==> src/rtl/lcd_text_feeder.sv <==
// Feeds the LCD write controller: runs the HD44780 init sequence, then turns bytes
// queued in a small character FIFO into one-cycle write commands with cursor tracking.
module lcd_text_feeder #(
  parameter int AW   = 4,
  parameter int COLS = 16
) (
  input  logic       CLK,
  input  logic       RST,
  input  logic       CHAR_VALID,
  input  logic [7:0] CHAR_DATA,
  output logic       CHAR_READY,
  input  logic       LCD_STATUS,
  output logic       LCD_WRITE,
  output logic [8:0] LCD_WRDATA,
  output logic       INIT_DONE
);

  localparam int DEPTH = 1 << AW;
  localparam int COL_W = (COLS > 1) ? $clog2(COLS) : 1;

  typedef enum logic [2:0] {
    S_INIT  = 3'd0,
    S_IDLE  = 3'd1,
    S_ISSUE = 3'd2,
    S_GUARD = 3'd3,
    S_WAITB = 3'd4
  } state_t;

  state_t           state_q, state_d;
  logic [2:0]       init_idx_q, init_idx_d;
  logic             init_done_q, init_done_d;
  logic             write_q, write_d;
  logic [8:0]       wrdata_q, wrdata_d;
  logic             row_q, row_d;
  logic [COL_W-1:0] col_q, col_d;
  logic             wrap_q, wrap_d;
  logic [AW:0]      wr_ptr_q, wr_ptr_d, rd_ptr_q, rd_ptr_d;
  logic [7:0]       fifo_mem_q [DEPTH];

  logic             full_s, empty_s, push_s, pop_s;
  logic [7:0]       head_s;

  function automatic logic [8:0] init_cmd(input logic [2:0] idx);
    case (idx)
      3'd0:    init_cmd = 9'h038;
      3'd1:    init_cmd = 9'h00C;
      3'd2:    init_cmd = 9'h001;
      3'd3:    init_cmd = 9'h006;
      default: init_cmd = 9'h000;
    endcase
  endfunction

  function automatic logic [8:0] row_addr(input logic row);
    row_addr = row ? 9'h0C0 : 9'h080;
  endfunction

  // Full when the pointers match except for the extra wrap bit.
  assign full_s     = ((wr_ptr_q ^ rd_ptr_q) == {1'b1, {AW{1'b0}}});
  assign empty_s    = (wr_ptr_q == rd_ptr_q);
  assign push_s     = CHAR_VALID & ~full_s;
  assign head_s     = fifo_mem_q[rd_ptr_q[AW-1:0]];
  assign CHAR_READY = ~full_s;
  assign LCD_WRITE  = write_q;
  assign LCD_WRDATA = wrdata_q;
  assign INIT_DONE  = init_done_q;

  // Next-state, command selection and cursor update.
  always_comb begin
    state_d     = state_q;
    init_idx_d  = init_idx_q;
    init_done_d = init_done_q;
    wrdata_d    = wrdata_q;
    row_d       = row_q;
    col_d       = col_q;
    wrap_d      = wrap_q;
    pop_s       = 1'b0;
    case (state_q)
      S_INIT: begin
        if (!LCD_STATUS) begin
          wrdata_d   = init_cmd(init_idx_q);
          init_idx_d = init_idx_q + 3'd1;
          state_d    = S_ISSUE;
        end else begin
          state_d = S_INIT;
        end
      end
      S_IDLE: begin
        if (!LCD_STATUS && wrap_q) begin
          wrdata_d = row_addr(row_q);
          wrap_d   = 1'b0;
          state_d  = S_ISSUE;
        end else if (!LCD_STATUS && !empty_s) begin
          pop_s   = 1'b1;
          state_d = S_ISSUE;
          case (head_s)
            8'h0A: begin
              row_d    = ~row_q;
              col_d    = {COL_W{1'b0}};
              wrdata_d = row_addr(~row_q);
            end
            8'h0C: begin
              row_d    = 1'b0;
              col_d    = {COL_W{1'b0}};
              wrap_d   = 1'b0;
              wrdata_d = 9'h001;
            end
            default: begin
              wrdata_d = {1'b1, head_s};
              if (col_q == COL_W'(COLS - 1)) begin
                col_d  = {COL_W{1'b0}};
                row_d  = ~row_q;
                wrap_d = 1'b1;
              end else begin
                col_d = col_q + COL_W'(1);
              end
            end
          endcase
        end else begin
          state_d = S_IDLE;
        end
      end
      S_ISSUE: state_d = S_GUARD;
      // Busy flag lags the strobe by a cycle, so it is not trusted here.
      S_GUARD: state_d = S_WAITB;
      S_WAITB: begin
        if (!LCD_STATUS) begin
          if (init_idx_q == 3'd4) begin
            init_done_d = 1'b1;
            state_d     = S_IDLE;
          end else begin
            state_d = S_INIT;
          end
        end else begin
          state_d = S_WAITB;
        end
      end
      default: state_d = S_INIT;
    endcase
    write_d  = (state_d == S_ISSUE);
    wr_ptr_d = push_s ? wr_ptr_q + (AW+1)'(1) : wr_ptr_q;
    rd_ptr_d = pop_s  ? rd_ptr_q + (AW+1)'(1) : rd_ptr_q;
  end

  // Control state, cursor and FIFO pointers.
  always_ff @(posedge CLK or posedge RST) begin
    if (RST) begin
      state_q     <= S_INIT;
      init_idx_q  <= 3'd0;
      init_done_q <= 1'b0;
      write_q     <= 1'b0;
      wrdata_q    <= 9'h000;
      row_q       <= 1'b0;
      col_q       <= {COL_W{1'b0}};
      wrap_q      <= 1'b0;
      wr_ptr_q    <= {(AW+1){1'b0}};
      rd_ptr_q    <= {(AW+1){1'b0}};
    end else begin
      state_q     <= state_d;
      init_idx_q  <= init_idx_d;
      init_done_q <= init_done_d;
      write_q     <= write_d;
      wrdata_q    <= wrdata_d;
      row_q       <= row_d;
      col_q       <= col_d;
      wrap_q      <= wrap_d;
      wr_ptr_q    <= wr_ptr_d;
      rd_ptr_q    <= rd_ptr_d;
    end
  end

  // FIFO storage; contents are don't-care until written.
  always_ff @(posedge CLK) begin
    if (push_s) begin
      fifo_mem_q[wr_ptr_q[AW-1:0]] <= CHAR_DATA;
    end
  end

endmodule
==> config.mk <==
export PLATFORM = asap7
export DESIGN_NAME = lcd_text_feeder
export DESIGN_NICKNAME = d
export VERILOG_FILES = /design/src/rtl/lcd_text_feeder.sv
export SDC_FILE = /design/constraint.sdc
export NUM_CORES = 1
export LEC_CHECK = 0
export BUFFER_PORTS_ARGS = -buffer_cell BUFx2_ASAP7_75t_R
export CAP_MARGIN = 20
export CORE_MARGIN = 0.5
export CORE_UTILIZATION = 45
export CORNER = BC
export DETAILED_ROUTE_END_ITERATION = 10
export PLACE_DENSITY = 0.61
export SLEW_MARGIN = 15
export SYNTH_ARGS = -nofsm -noshare
export SYNTH_HDL_FRONTEND = slang
export SYNTH_SLANG_ARGS = --single-unit
==> constraint.sdc <==
# times in ps, capacitances in fF
create_clock -name CLK -period 550 [get_ports CLK]
set_clock_uncertainty 15 [all_clocks]
set_input_delay 55 -clock CLK [delete_from_list [all_inputs] [get_ports CLK]]
set_output_delay 55 -clock CLK [all_outputs]
set_load 5 [all_outputs]
# Word level (Yosys, flattened, before mapping)
# Memory sizes are Yosys's and may differ from the RTL's.
# Index checks and enable logic that the tools add are counted.
[word_totals] register_bits=33 ram_bits=128 in_bits=12 n_memories=1
[classes] addsub=4 n_eq_ne=17 mux=27 bitwise=6 reduce_logical=17
[memory_table] name="fifo_mem_q" depth=16 width=8 read_ports=1 rd_ports_with_merged_regs=0 write_ports=1 line="38" text="logic [7:0] fifo_mem_q [DEPTH];"
[op_table] operator="$pmux W9 S2" n=2
[op_table] operator="$mux W9" n=3
[op_table] operator="$pmux W6 S4" n=1
[op_table] operator="$eq A8 B4 Y1 const B" n=2
[op_table] operator="$eq A3 B2 Y1 const B" n=5
[op_table] operator="$pmux W3 S5" n=1
[op_table] operator="$mux W7" n=2
[op_table] operator="$add A5 B1 Y5 const B" n=2
[op_table] operator="$mux W1" n=10
[op_table] operator="$reduce_and A3 Y1" n=3
[op_table] operator="$mux W4" n=2
[op_table] operator="$reduce_and A4 Y1" n=2
[op_table] operator="$eq A3 B1 Y1 const B" n=2
[op_table] operator="$eq A3 B3 Y1 const B" n=2
[op_table] operator="$logic_not A3 Y1" n=2
[op_table] operator="$mux W2" n=3
[op_table] operator="$reduce_bool A3 Y1" n=2
[op_table] operator="$eq A5 B5 Y1" n=1
[op_table] operator="$eq A5 B5 Y1 const B" n=1
[op_table] operator="$xor A5 B5 Y5" n=1
[op_table] operator="$add A4 B1 Y4 const B" n=1
[op_table] operator="$eq A4 B4 Y1 const B" n=1
[op_table] operator="$ne A2 B2 Y1 const B" n=2
[op_table] operator="$not A1 Y1" n=4
[op_table] operator="other kinds (10)" n=14

# Logic depth before layout (Yosys ltp)
# Gate-level depths: netlist (run 1).
[depth] depth_word=7 mapped_depth=12 ltp_nobuf=8

# Worst setup path before layout (run 1)
# Ideal clock, no wire load.
[synth_path] path_kind="flip-flop to flip-flop" start="register rd_ptr_q[0]" end="register wr_ptr_q[4]" arrival_time_ps=254.4 required_time_ps=520.3 setup_slack_ps=265.9 stages_incl_launch_ff=11 n_path_buf=3 path_cell_list="DFFASRHQNx1 -> BUFx6f -> XNOR2x2 -> AND4x1 -> NAND2x2 -> AND3x2 -> NAND2x1 -> OR3x1 -> BUFx3 -> BUFx3 -> XOR2x2"
[synth_between] elab_chain_len=4
[synth_lines] element="start: declaration" line="37" text="logic [AW:0] wr_ptr_q, wr_ptr_d, rd_ptr_q, rd_ptr_d;"
[synth_lines] element="start signal: assignment" line="156" text="rd_ptr_q <= {(AW+1){1'b0}};"
[synth_lines] element="start signal: assignment" line="167" text="rd_ptr_q <= rd_ptr_d;"
[synth_lines] element="$xor A5 B5 Y5" line="58" text="assign full_s = ((wr_ptr_q ^ rd_ptr_q) == {1'b1, {AW{1'b0}}});"
[synth_lines] element="$eq A5 B5 Y1" line="58"
[synth_lines] element="$not A1 Y1"
[synth_lines] element="named net CHAR_READY" line="11" text="output logic CHAR_READY,"
[synth_lines] element="$and A1 B1 Y1" line="60" text="assign push_s = CHAR_VALID & ~full_s;"
[synth_lines] element="end signal: assignment" line="155" text="wr_ptr_q <= {(AW+1){1'b0}};"
[synth_lines] element="end signal: assignment" line="166" text="wr_ptr_q <= wr_ptr_d;"
[synth_lines] element="end: declaration" line="37"
# The timed path passes the listed nets, and every way through them passes these cells.
# A chain may end at the register's enable or synchronous reset.

# Worst setup path in the final report (run 1)
[layout_path] start="register rd_ptr_q[1]" end="register wr_ptr_q[4]"
[layout_between] elab_chain_len=4
[layout_lines] element="$xor A5 B5 Y5" line="58"
[layout_lines] element="$eq A5 B5 Y1" line="58"
[layout_lines] element="$not A1 Y1" line="60"
[layout_lines] element="$and A1 B1 Y1" line="60"
# No other way between the ends.

==> key figures, run 1 <==
Yosys
  – Syn Inst Count: 861
  – Top FF cell, synth: DFFHQNx1
  – Ys async rst share: 0.205
  – Synth top area cells: DFFHQNx1 32%, NAND2x1 11%, DFFASRHQNx1 11%, OA21x2 11%, AO21x1 6.4%
  – Register area share after synthesis: 0.433
  – Area leader, netlist: DFFHQNx1
  – Synth Warn #: 1
  – Top cell type's share of synthesized area: 0.324
  – Synth Register Bits: 161
  – Syn_area_per_cell: 0.134 um^2
  – Synth cell types: 40
  – Count leader, synth: NAND2x1
  – Synth Cell Area: 115 um^2
  – Top cells by count, synth: 145 x NAND2x1, 128 x DFFHQNx1, 120 x OA21x2

Finish
  – Layout Nets: 898
  – Antenna cell count: 0
  – Finished Cell Area: 124 um^2
  – Area delta synth->final: 7.21%
  – Final design utilization: 0.487
  – Share of layout cells above drive strength 1: 0.323

Timing
  – Final Hold Viols: 0
  – Fin Hold WS: 5.47 ps
  – Slew of the pin with the lowest slew margin: 216 ps
  – Share of the clock period used by the worst path: 0.698
  – Setup ws final: 166 ps
  – Min Tclk post-route: 384 ps
  – Slew HR: 0.324
  – RSZ-0062 raised after global routing: no
  – TNS Setup: 0 ps
  – Final setup viols: 0
  – Fmax: 2600 MHz
  – Slew Limit Fails: 0

Detailed routing
  – Drc violations: 0
  – Vias per cell: 7.22
  – WL final: 2240 um
  – Initial drt markers: 145
  – WL/cell: 2.20 um
  – Wire length on M2: 1020 um
  – Number of routed nets with antenna violations: 0
  – Routed wl M4: 143 um
  – Drt pass-1 iters: 3
  – Vias: 7,343
  – Routed length on M3: 1040 um

Worst setup path
  – Bufs and invs on worst path: 1
  – Setup Crit Path Kind: reg -> reg
  – CP Data Required Time: 583 ps
  – Crit path largest cell delay: 80 ps
  – CP arrival: 417 ps
  – CP Launch Type: register
  – Worst path cell trace: BUFx3, XNOR2x2, AND4x1, NAND2x2, AND3x2, NAND2x1, OR3x1, XOR2x2
  – CP Capture Type: register
  – Crit-path leading delay family: simple AND/OR/NAND/NOR gates
  – Crit Path Max Fanout: 21
  – CP max stage cell: DFFASRHQNx1

CTS
  – Clock transition at path regs: 13 ps
  – Clock sinks: 161
  – Latest clock arrival within the worst-skew pair: 63 ps
  – Clock Root Buffer: BUFx4
  – Post-CTS sizing: 0
  – H-tree levels: 4
  – Total CTS buffers: 17
  – # Post-CTS Setup Buffers: 0
  – CTS max path bufs: 2
  – Hold buffer count at cts: 2
  – CTS tree: built

GRT
  – Total grt overflow: 0
  – First-pass GRT wire length: 3440 um
  – Vias in the first global route: 6,404
  – GRT Util Overall: 0.0965
  – Largest net degree at the start of global routing: 52

Pwr
  – Peak supply drop: 0.00547 V
  – Clock share of power: 0.181
  – Static Leakage: 74.3 nW
  – Flop pwr share: 0.377
  – Sw Share: 0.348
  – P_int: 1.70 mW
  – Pwr dens: 21,100 mW/mm^2
  – P_sw: 0.907 mW
  – Combinational power share: 0.443

Status
  – Status: finished clean

Flow run
  – Max cap viols: 0

Placed design
  – Post-DP HPWL: 1520 um
  – RePlAce Congestion: 0.569
  – Pre-CTS setup slack: 175 ps
  – I/O Buffers: 23
  – Placed instance area: 117 um^2

Die
  – Initial core utilization: 0.454
  – Die X: 17 um
  – Die height: 17 um
  – # rows: 59
  – Die area: 289 um^2
  – I/O pin count: 24
  – Core footprint: 254 um^2

Hold path
  – Hold Path Class: in -> reg
## cell families (layout without fill, tap and decap cells)
logic type      Yosys count  in the layout  share of synthesized area
buf+inv                 121            127                     0.0696
other cells               1             33                   0.000380
flops                   161            161                      0.433
xor+xnor                 14             14                     0.0195
simple gates            295            295                      0.230
compound gates          269            269                      0.248
## power by group through the flow
| stage | clock network [mW] | logic (mW) | registers [mW] |
|---|---|---|---|
| 2_1_floorplan | 0 | 1.11 | 0.955 |
| 3_3_place_gp | 0 | 1.14 | 0.999 |
| 3_5_place_dp | 0 | 1.15 | 0.996 |
| 4_1_cts | 0.475 | 1.15 | 0.983 |
| 5_1_grt | 0.487 | 1.21 | 0.995 |
| 6_report | 0.471 | 1.15 | 0.982 |
## routing by layer
layer / vias up / track usage / part of all wire
M3: 288 / 0.182 / 0.47
M6: 0 / 0 / 0
M4: 24 / 0.0193 / 0.064
M7: - / 0 / 0
M2: 4114 / 0.252 / 0.45
M5: 0 / 0.0216 / 0.014
M1: 2917 / - / -
## worst min-delay path, delay by kind of cell
family	cells	cell delay (ps)
buffers and inverters	2	25
AOI/OAI and AO/OA	1	8
and+or+nand+nor	1	6
## metrics by stage
stage	power [mW]	instances
floorplan	2.07	893
global placement	2.14	983
detailed placement	2.15	983
CTS	2.61	1017
global route	2.69	1017
finish	2.61	1017
## cells in the final DEF (no fill, tap or decap), types with 12 or more instances in the layout
cell	count
DFFHQNx1	128
AND2x2	58
AO21x1	84
INVx1	62
DFFASRHQNx1	33
NOR2x1	14
BUFx2	26
NAND2x1	145
OA211x2	18
TIEHIx1	33
AND4x1	19
AND3x1	31
XNOR2x2	12
OR3x1	14
OA21x2	120
AOI22x1	17
BUFx10	16
## flip-flops by register name (all words and copies together), names as in the netlist
register and flops:
INIT_DONE 1, LCD_WRDATA 9, LCD_WRITE 1, col_q 4, fifo_mem_q 128, init_idx_q 3, rd_ptr_q 5, row_q 1
state_q 3, wr_ptr_q 5, wrap_q 1
## cell type report
type | count | area [um^2]
tap | 118 | 3.44
tie | 33 | 1.44
clock inverter | 7 | 0.846
timing repair buffer | 29 | 2.23
clock buffer | 25 | 5.45
multi-input combinational | 578 | 57.3
inverter | 66 | 2.96
fill | 1291 | 130
sequential | 161 | 49.8
## path summary, 6_finish.rpt
check | from | endpoint | slack, ps | depth (start not counted)
min in group asynchronous | RST | LCD_WRDATA[4]$_DFFE_PP0P_ | 32 | 2
max in group asynchronous | RST | rd_ptr_q[1]$_DFFE_PP0P_ | 452 | 2
worst min-delay path | CHAR_VALID | wr_ptr_q[0]$_DFFE_PP0P_ | 5 | 4
worst max-delay path | rd_ptr_q[1]$_DFFE_PP0P_ | wr_ptr_q[4]$_DFFE_PP0P_ | 166 | 8
worst min register to register | fifo_mem_q[3][2]$_DFFE_PP_ | fifo_mem_q[3][2]$_DFFE_PP_ | 21 | 1
worst max register to register | rd_ptr_q[1]$_DFFE_PP0P_ | wr_ptr_q[4]$_DFFE_PP0P_ | 166 | 8
Note: power is estimated with default switching activity, not from simulation.
==> inputs of run 2 (changes only) <==
- clock period: 550 -> 359 ps (I/O delays scaled with it)
==> key figures, run 2 (same netlist as run 1, synthesis figures left out) <==
CTS
  – Latest clock arrival within the worst-skew pair: 64 ps (about the same)
  – Total CTS buffers: 17 (unchanged)
  – Clock sinks: 161 (unchanged)
  – # Post-CTS Setup Buffers: 0 (unchanged)
  – CTS tree: built
  – H-tree levels: 4 (unchanged)
  – Post-CTS sizing: 0 (unchanged)
  – Clock Root Buffer: BUFx4
  – Clock transition at path regs: 16 ps (+3 ps)
  – CTS max path bufs: 2 (unchanged)

Placed design
  – Post-DP HPWL: 1550 um (+2.4%)
  – Pre-CTS setup slack: 23.0 ps (-152 ps)
  – Cells after DPL: 995 (+1.2%)
  – I/O Buffers: 23 (unchanged)
  – RePlAce Congestion: 0.580 (+2.1%)

Worst setup path
  – CP Capture Type: register
  – Worst flop-to-flop path startpoint: rd_ptr_q[2]$_DFFE_PP0P_
  – CP Data Required Time: 392 ps (-190 ps)
  – Reg-to-reg setup timing slack: 18 ps (-148 ps)
  – Setup Crit Path Kind: reg -> reg
  – Crit Path Max Fanout: 12 (-43%)
  – R2R depth: 7 (-1)
  – CP arrival: 374 ps (-42 ps)
  – CP Launch Type: register
  – RR Endpoint: LCD_WRDATA[7]$_DFFE_PP0P_

Pwr
  – Clock share of power: 0.161 (-0.020)
  – Combinational power share: 0.461 (+0.018)
  – Peak supply drop: 0.00915 V (+67%)
  – Static Leakage: 75.1 nW (+1.1%)
  – P_sw: 1.44 mW (+58%)
  – Sw Share: 0.364 (+0.0164)
  – Flop pwr share: 0.378 (about the same)
  – Pwr dens: 31,400 mW/mm^2 (+49%)
  – P_int: 2.51 mW (+47%)

Timing
  – Share of the clock period used by the worst path: 0.950 (+0.252)
  – Slew of the pin with the lowest slew margin: 208 ps (-8.49 ps)
  – Final Hold Viols: 0 (unchanged)
  – Fmax: 2930 MHz (+13%)
  – Slew Limit Fails: 0 (unchanged)
  – Slew HR: 0.350 (+0.0265)
  – Final setup viols: 0 (unchanged)
  – RSZ-0062 raised after global routing: no
  – Min Tclk post-route: 341 ps (-43.0 ps)
  – TNS Setup: 0 ps (unchanged)
  – Setup ws final: 18.0 ps (-148 ps)

Status
  – Status: finished clean

GRT
  – First-pass GRT wire length: 3530 um (+2.6%)
  – Vias in the first global route: 6,603 (+3.1%)
  – Total grt overflow: 0 (unchanged)
  – GRT Util Overall: 0.0979 (+0.00141)
  – Largest net degree at the start of global routing: 38 (-27%)

Detailed routing
  – Number of routed nets with antenna violations: 0 (unchanged)
  – WL/cell: 2.20 um (+0.23%)
  – Vias per cell: 7.32 (+1.4%)
  – Vias: 7,619 (+3.8%)
  – Initial drt markers: 104 (-28%)
  – Routed wl M4: 138 um (-3.5%)
  – Drt pass-1 iters: 3 (unchanged)
  – Routed length on M3: 1100 um (+5.0%)
  – WL final: 2290 um (+2.6%)
  – Drc violations: 0 (unchanged)
  – Wire length on M2: 1030 um (+0.98%)

Finish
  – Finished Layout Cells: 1,041 (+2.4%)
  – Layout Nets: 922 (+2.7%)
  – Share of layout cells above drive strength 1: 0.340 (+0.0176)
  – Filler Cells Inserted: 1,292 (+0.077%)
  – Largest register FFs: 128 (unchanged)
  – Commonest non-fill, non-tap cells in the layout: 145 x NAND2x1, 128 x DFFHQNx1, 120 x OA21x2
  – Commonest non-fill, non-tap cell in the layout: NAND2x1
  – Antenna cell count: 0 (unchanged)
  – Area delta synth->final: 8.87%

Die
  – # rows: 59 (unchanged)
  – I/O pin count: 24 (unchanged)
  – Die X: 17 um (unchanged)
  – Initial core utilization: 0.454 (unchanged)
  – Die height: 17 um (unchanged)
  – Die area: 289 um^2 (unchanged)
  – Core footprint: 254 um^2 (unchanged)

Hold path
  – Hold Path Class: in -> reg
  – Worst Hold Path Cells: 3 (-1)
  – Hold endpoint: fifo_mem_q[0][5]$_DFFE_PP_
  – Hold Startpoint: CHAR_DATA[5]

Flow run
  – Max cap viols: 0 (unchanged)
==> run 2: cell types whose count changed in the layout (fill, tap and decap cells not counted) <==
cell	previous run	this run
CKINVDCx5p33	1	2
BUFx12	2	1
BUFx6f	1	2
INVx3	4	3
INVx6	0	4
BUFx2	26	37
BUFx4f	2	1
INVx5	3	2
BUFx3	3	14
BUFx24	3	0
CKINVDCx6p67	0	3
==> run 2: worst max path at each step <==
stage	startpoint	end	cells after the start
after floorplan	rd_ptr_q[0]$_DFFE_PP0P_	wr_ptr_q[4]$_DFFE_PP0P_	10
after global placement	rd_ptr_q[2]$_DFFE_PP0P_	col_q[3]$_DFFE_PP0P_	7
after detailed placement	rd_ptr_q[2]$_DFFE_PP0P_	col_q[1]$_DFFE_PP0P_	7
after CTS	rd_ptr_q[2]$_DFFE_PP0P_	LCD_WRDATA[7]$_DFFE_PP0P_	7
after global routing	rd_ptr_q[0]$_DFFE_PP0P_	wr_ptr_q[4]$_DFFE_PP0P_	8
final	rd_ptr_q[2]$_DFFE_PP0P_	LCD_WRDATA[7]$_DFFE_PP0P_	7
==> run 2: per-layer routing <==
| metal | up-vias | share of wire | track usage |
|---|---|---|---|
| M1 | 2965 | - | - |
| M2 | 4308 | 0.45 | 0.253 |
| M3 | 320 | 0.48 | 0.188 |
| M4 | 26 | 0.060 | 0.0198 |
| M5 | 0 | 0.014 | 0.0195 |
| M6 | 0 | 0 | 0 |
| M7 | - | 0 | 0 |
==> run 2: repair_timing <==
| item | in CTS | in global routing |
|---|---|---|
| hold buffers | 14 | 0 |
| hold endpoints to repair | 113 | 0 |
| endpoints found under the setup margin | 0 | 0 |
==> run 2: power groups by stage <==
| stage | logic, mW | clock network (mW) | registers [mW] |
|---|---|---|---|
| final | 1.82 | 0.634 | 1.49 |
| after detailed placement | 1.80 | 0 | 1.51 |
| after CTS | 1.82 | 0.638 | 1.49 |
| after global routing | 1.89 | 0.657 | 1.51 |
| after global placement | 1.80 | 0 | 1.52 |
| after floorplan | 1.71 | 0 | 1.46 |
==> run 2: area by class of cell <==
cell class,count,area [um^2],area share
clock buffers,19,3.72,0.0296
flip-flops and latches,161,49.8,0.397
tie cells,33,1.44,0.0115
inverters,66,2.96,0.0236
repair buffers,53,4.21,0.0336
clock inverters,13,2.51,0.0200
well taps,118,3.44,0.0274
multi-input cells,578,57.3,0.457
==> run 2: per-stage QoR <==
| step | area, um^2 | util | hold WS (ps) | total power, mW |
|---|---|---|---|---|
| 2_1_floorplan | 117 | - | 20.1 | 3.17 |
| 3_3_place_gp | 118 | 0.466 | 21.0 | 3.32 |
| 3_5_place_dp | 118 | 0.466 | 21.5 | 3.32 |
| 4_1_cts | 125 | 0.494 | 0.891 | 3.95 |
| 5_1_grt | 125 | 0.494 | 0.193 | 4.06 |
| 6_report | 125 | 0.494 | 1.53 | 3.94 |
==> run 2: critical path: stages (launching register included) <==
cell,delay [ps]
DFFASRHQNx1,73
AND2x2,44
OA211x2,37
OR3x1,23
AO221x1,26
OR4x1,50
OA211x2,44
OAI21x1,9
==> inputs of run 3 (changes only) <==
- clock period: 359 -> 340 ps (I/O delays scaled with it)
==> key figures, run 3 (same netlist as run 1, synthesis figures left out) <==
Detailed routing
  – WL final: 2320 um (+1.1%)
  – Vias per cell: 7.21 (-1.5%)
  – Drt pass-1 iters: 4 (+1)
  – Initial drt markers: 137 (+32%)
  – WL/cell: 2.17 um (-1.4%)
  – Drc violations: 0 (unchanged)
  – Number of routed nets with antenna violations: 0 (unchanged)
  – Vias: 7,696 (+1.0%)

Placed design
  – RePlAce Congestion: 0.576 (-0.83%)
  – I/O Buffers: 23 (unchanged)
  – Post-DP HPWL: 1550 um (-0.18%)
  – Pre-CTS setup slack: 2.03 ps (-21.0 ps)

GRT
  – GRT Util Overall: 0.0993 (+0.00134)
  – First-pass GRT wire length: 3530 um (+0.20%)
  – Largest net degree at the start of global routing: 34 (-11%)
  – Total grt overflow: 0 (unchanged)
  – Vias in the first global route: 6,563 (-0.61%)

CTS
  – # Post-CTS Setup Buffers: 0 (unchanged)
  – Clock Root Buffer: BUFx4
  – CTS max path bufs: 2 (unchanged)
  – Latest clock arrival within the worst-skew pair: 67 ps (+2 ps)
  – Clock transition at path regs: 16 ps (about the same)
  – H-tree levels: 4 (unchanged)
  – Clock sinks: 161 (unchanged)
  – Total CTS buffers: 17 (unchanged)
  – CTS tree: built

Finish
  – Layout Nets: 949 (+2.9%)
  – Area delta synth->final: 11.2%
  – Commonest non-fill, non-tap cells in the layout: 145 x NAND2x1, 128 x DFFHQNx1, 120 x OA21x2
  – Filler Cells Inserted: 1,308 (+1.2%)
  – Largest register FFs: 128 (unchanged)
  – Share of layout cells above drive strength 1: 0.361 (+0.0209)
  – Commonest non-fill, non-tap cell in the layout: NAND2x1
  – FF/Latch Area: 49.8 um^2 (unchanged)
  – Antenna cell count: 0 (unchanged)
  – Multi-input combinational cell area: 57.3 um^2 (about the same)

Pwr
  – Combinational power share: 0.465 (+0.004)
  – Static Leakage: 77.9 nW (+3.6%)
  – P_sw: 1.52 mW (+6.0%)
  – P_int: 2.72 mW (+8.6%)
  – Pwr dens: 33,100 mW/mm^2 (+5.4%)
  – Clock share of power: 0.167 (+0.006)
  – Sw Share: 0.359 (-0.00548)
  – Peak supply drop: 0.0102 V (+11%)
  – Flop pwr share: 0.368 (-0.010)

Worst setup path
  – CP max stage cell: DFFASRHQNx1
  – CP arrival: 368 ps (-7 ps)
  – CP Data Required Time: 373 ps (-19 ps)
  – Setup Crit Path Kind: reg -> reg
  – Crit path largest cell delay: 50 ps (-23 ps)
  – Worst path cell trace: BUFx3, INVx2, AND2x2, OA211x2, OR3x1, AO221x1, OR4x2, OA211x2, OAI21x1
  – R2R depth: 9 (+2)
  – Crit Path Max Fanout: 12 (unchanged)
  – CP Capture Type: register
  – CP most frequent cell: OA211x2
  – CP Launch Type: register

Hold path
  – Hold Path Class: in -> async

Die
  – Die area: 289 um^2 (unchanged)
  – I/O pin count: 24 (unchanged)
  – # rows: 59 (unchanged)
  – Core footprint: 254 um^2 (unchanged)
  – Die height: 17 um (unchanged)
  – Die X: 17 um (unchanged)
  – Initial core utilization: 0.454 (unchanged)

Timing
  – TNS Setup: 0 ps (unchanged)
  – Final Hold Viols: 0 (unchanged)
  – Final setup viols: 0 (unchanged)
  – Slew of the pin with the lowest slew margin: 208 ps (+0.265 ps)
  – Fmax: 2990 MHz (+2.0%)
  – Min Tclk post-route: 334 ps (-6.62 ps)
  – Slew HR: 0.349 (-0.000828)
  – Slew Limit Fails: 0 (unchanged)
  – RSZ-0062 raised after global routing: no
  – Setup ws final: 5.61 ps (-12.4 ps)
  – Share of the clock period used by the worst path: 0.984 (+0.0336)

Status
  – Status: finished clean

Flow run
  – Max cap viols: 0 (unchanged)
## run 3: cell types whose count changed in the layout (fill, tap and decap cells not counted), sizes merged
cell	before	now
INV	74	72
BUF	72	101
## run 3: power by group through the flow
stage	combinational (mW)	sequential, mW	clock (mW)
after floorplan	1.80	1.55	0
after global placement	1.96	1.59	0
after detailed placement	1.96	1.58	0
after CTS	1.97	1.56	0.712
after global routing	2.06	1.58	0.735
final	1.98	1.56	0.708
## run 3: through the flow
stage | total power [mW] | cell area (um^2) | hold WS, ps | utilization | std cells
after floorplan | 3.35 | 117 | 20.1 | - | 893
after global placement | 3.54 | 120 | 21.4 | 0.472 | 1010
after detailed placement | 3.54 | 120 | 21.5 | 0.472 | 1010
after CTS | 4.25 | 128 | 0.450 | 0.503 | 1063
after global routing | 4.37 | 128 | 3.66 | 0.505 | 1068
final | 4.24 | 128 | 3.02 | 0.505 | 1068
## run 3: worst paths after layout
check | slack (ps) | startpoint | end
worst max-delay path | 6 | rd_ptr_q[1]$_DFFE_PP0P_ | LCD_WRDATA[7]$_DFFE_PP0P_
worst min-delay path | 3 | RST | wr_ptr_q[3]$_DFFE_PP0P_
worst max register to register | 6 | rd_ptr_q[1]$_DFFE_PP0P_ | LCD_WRDATA[7]$_DFFE_PP0P_
worst min register to register | 21 | fifo_mem_q[3][2]$_DFFE_PP_ | fifo_mem_q[3][2]$_DFFE_PP_
max in group asynchronous | 268 | RST | LCD_WRDATA[7]$_DFFE_PP0P_
min in group CLK | 5 | CHAR_VALID | wr_ptr_q[0]$_DFFE_PP0P_
## run 3: routing by layer
metal  track usage  wire (um)  up-vias
M2           0.265       1060     4353
M3           0.186       1080      300
M5          0.0145         17        0
M7               0          0        -
M6               0          0        0
M1               -          -     3019
M4          0.0226        158       24
## run 3: cell type report
type                            count  share of cell area
Tie cell                           33              0.0113
Sequential cell                   161               0.389
Inverter                           66              0.0231
Clock buffer                       21              0.0330
Clock inverter                     11              0.0180
Tap cell                          118              0.0269
Timing Repair Buffer               80              0.0513
Multi-Input combinational cell    578               0.448
## run 3: critical path: cells and delay by family, from the launching register on
kind	cells	cell delay [ps]
buf+inv	2	35
flops	1	50
compound gates	4	110
simple gates	3	104
## run 3: what timing repair did
action / 4_1_cts / 5_1_grt
resized for setup: 2 / 0
hold endpoints to repair: 128 / 8
hold buffers: 21 / 5
endpoints found under the setup margin: 2 / 0
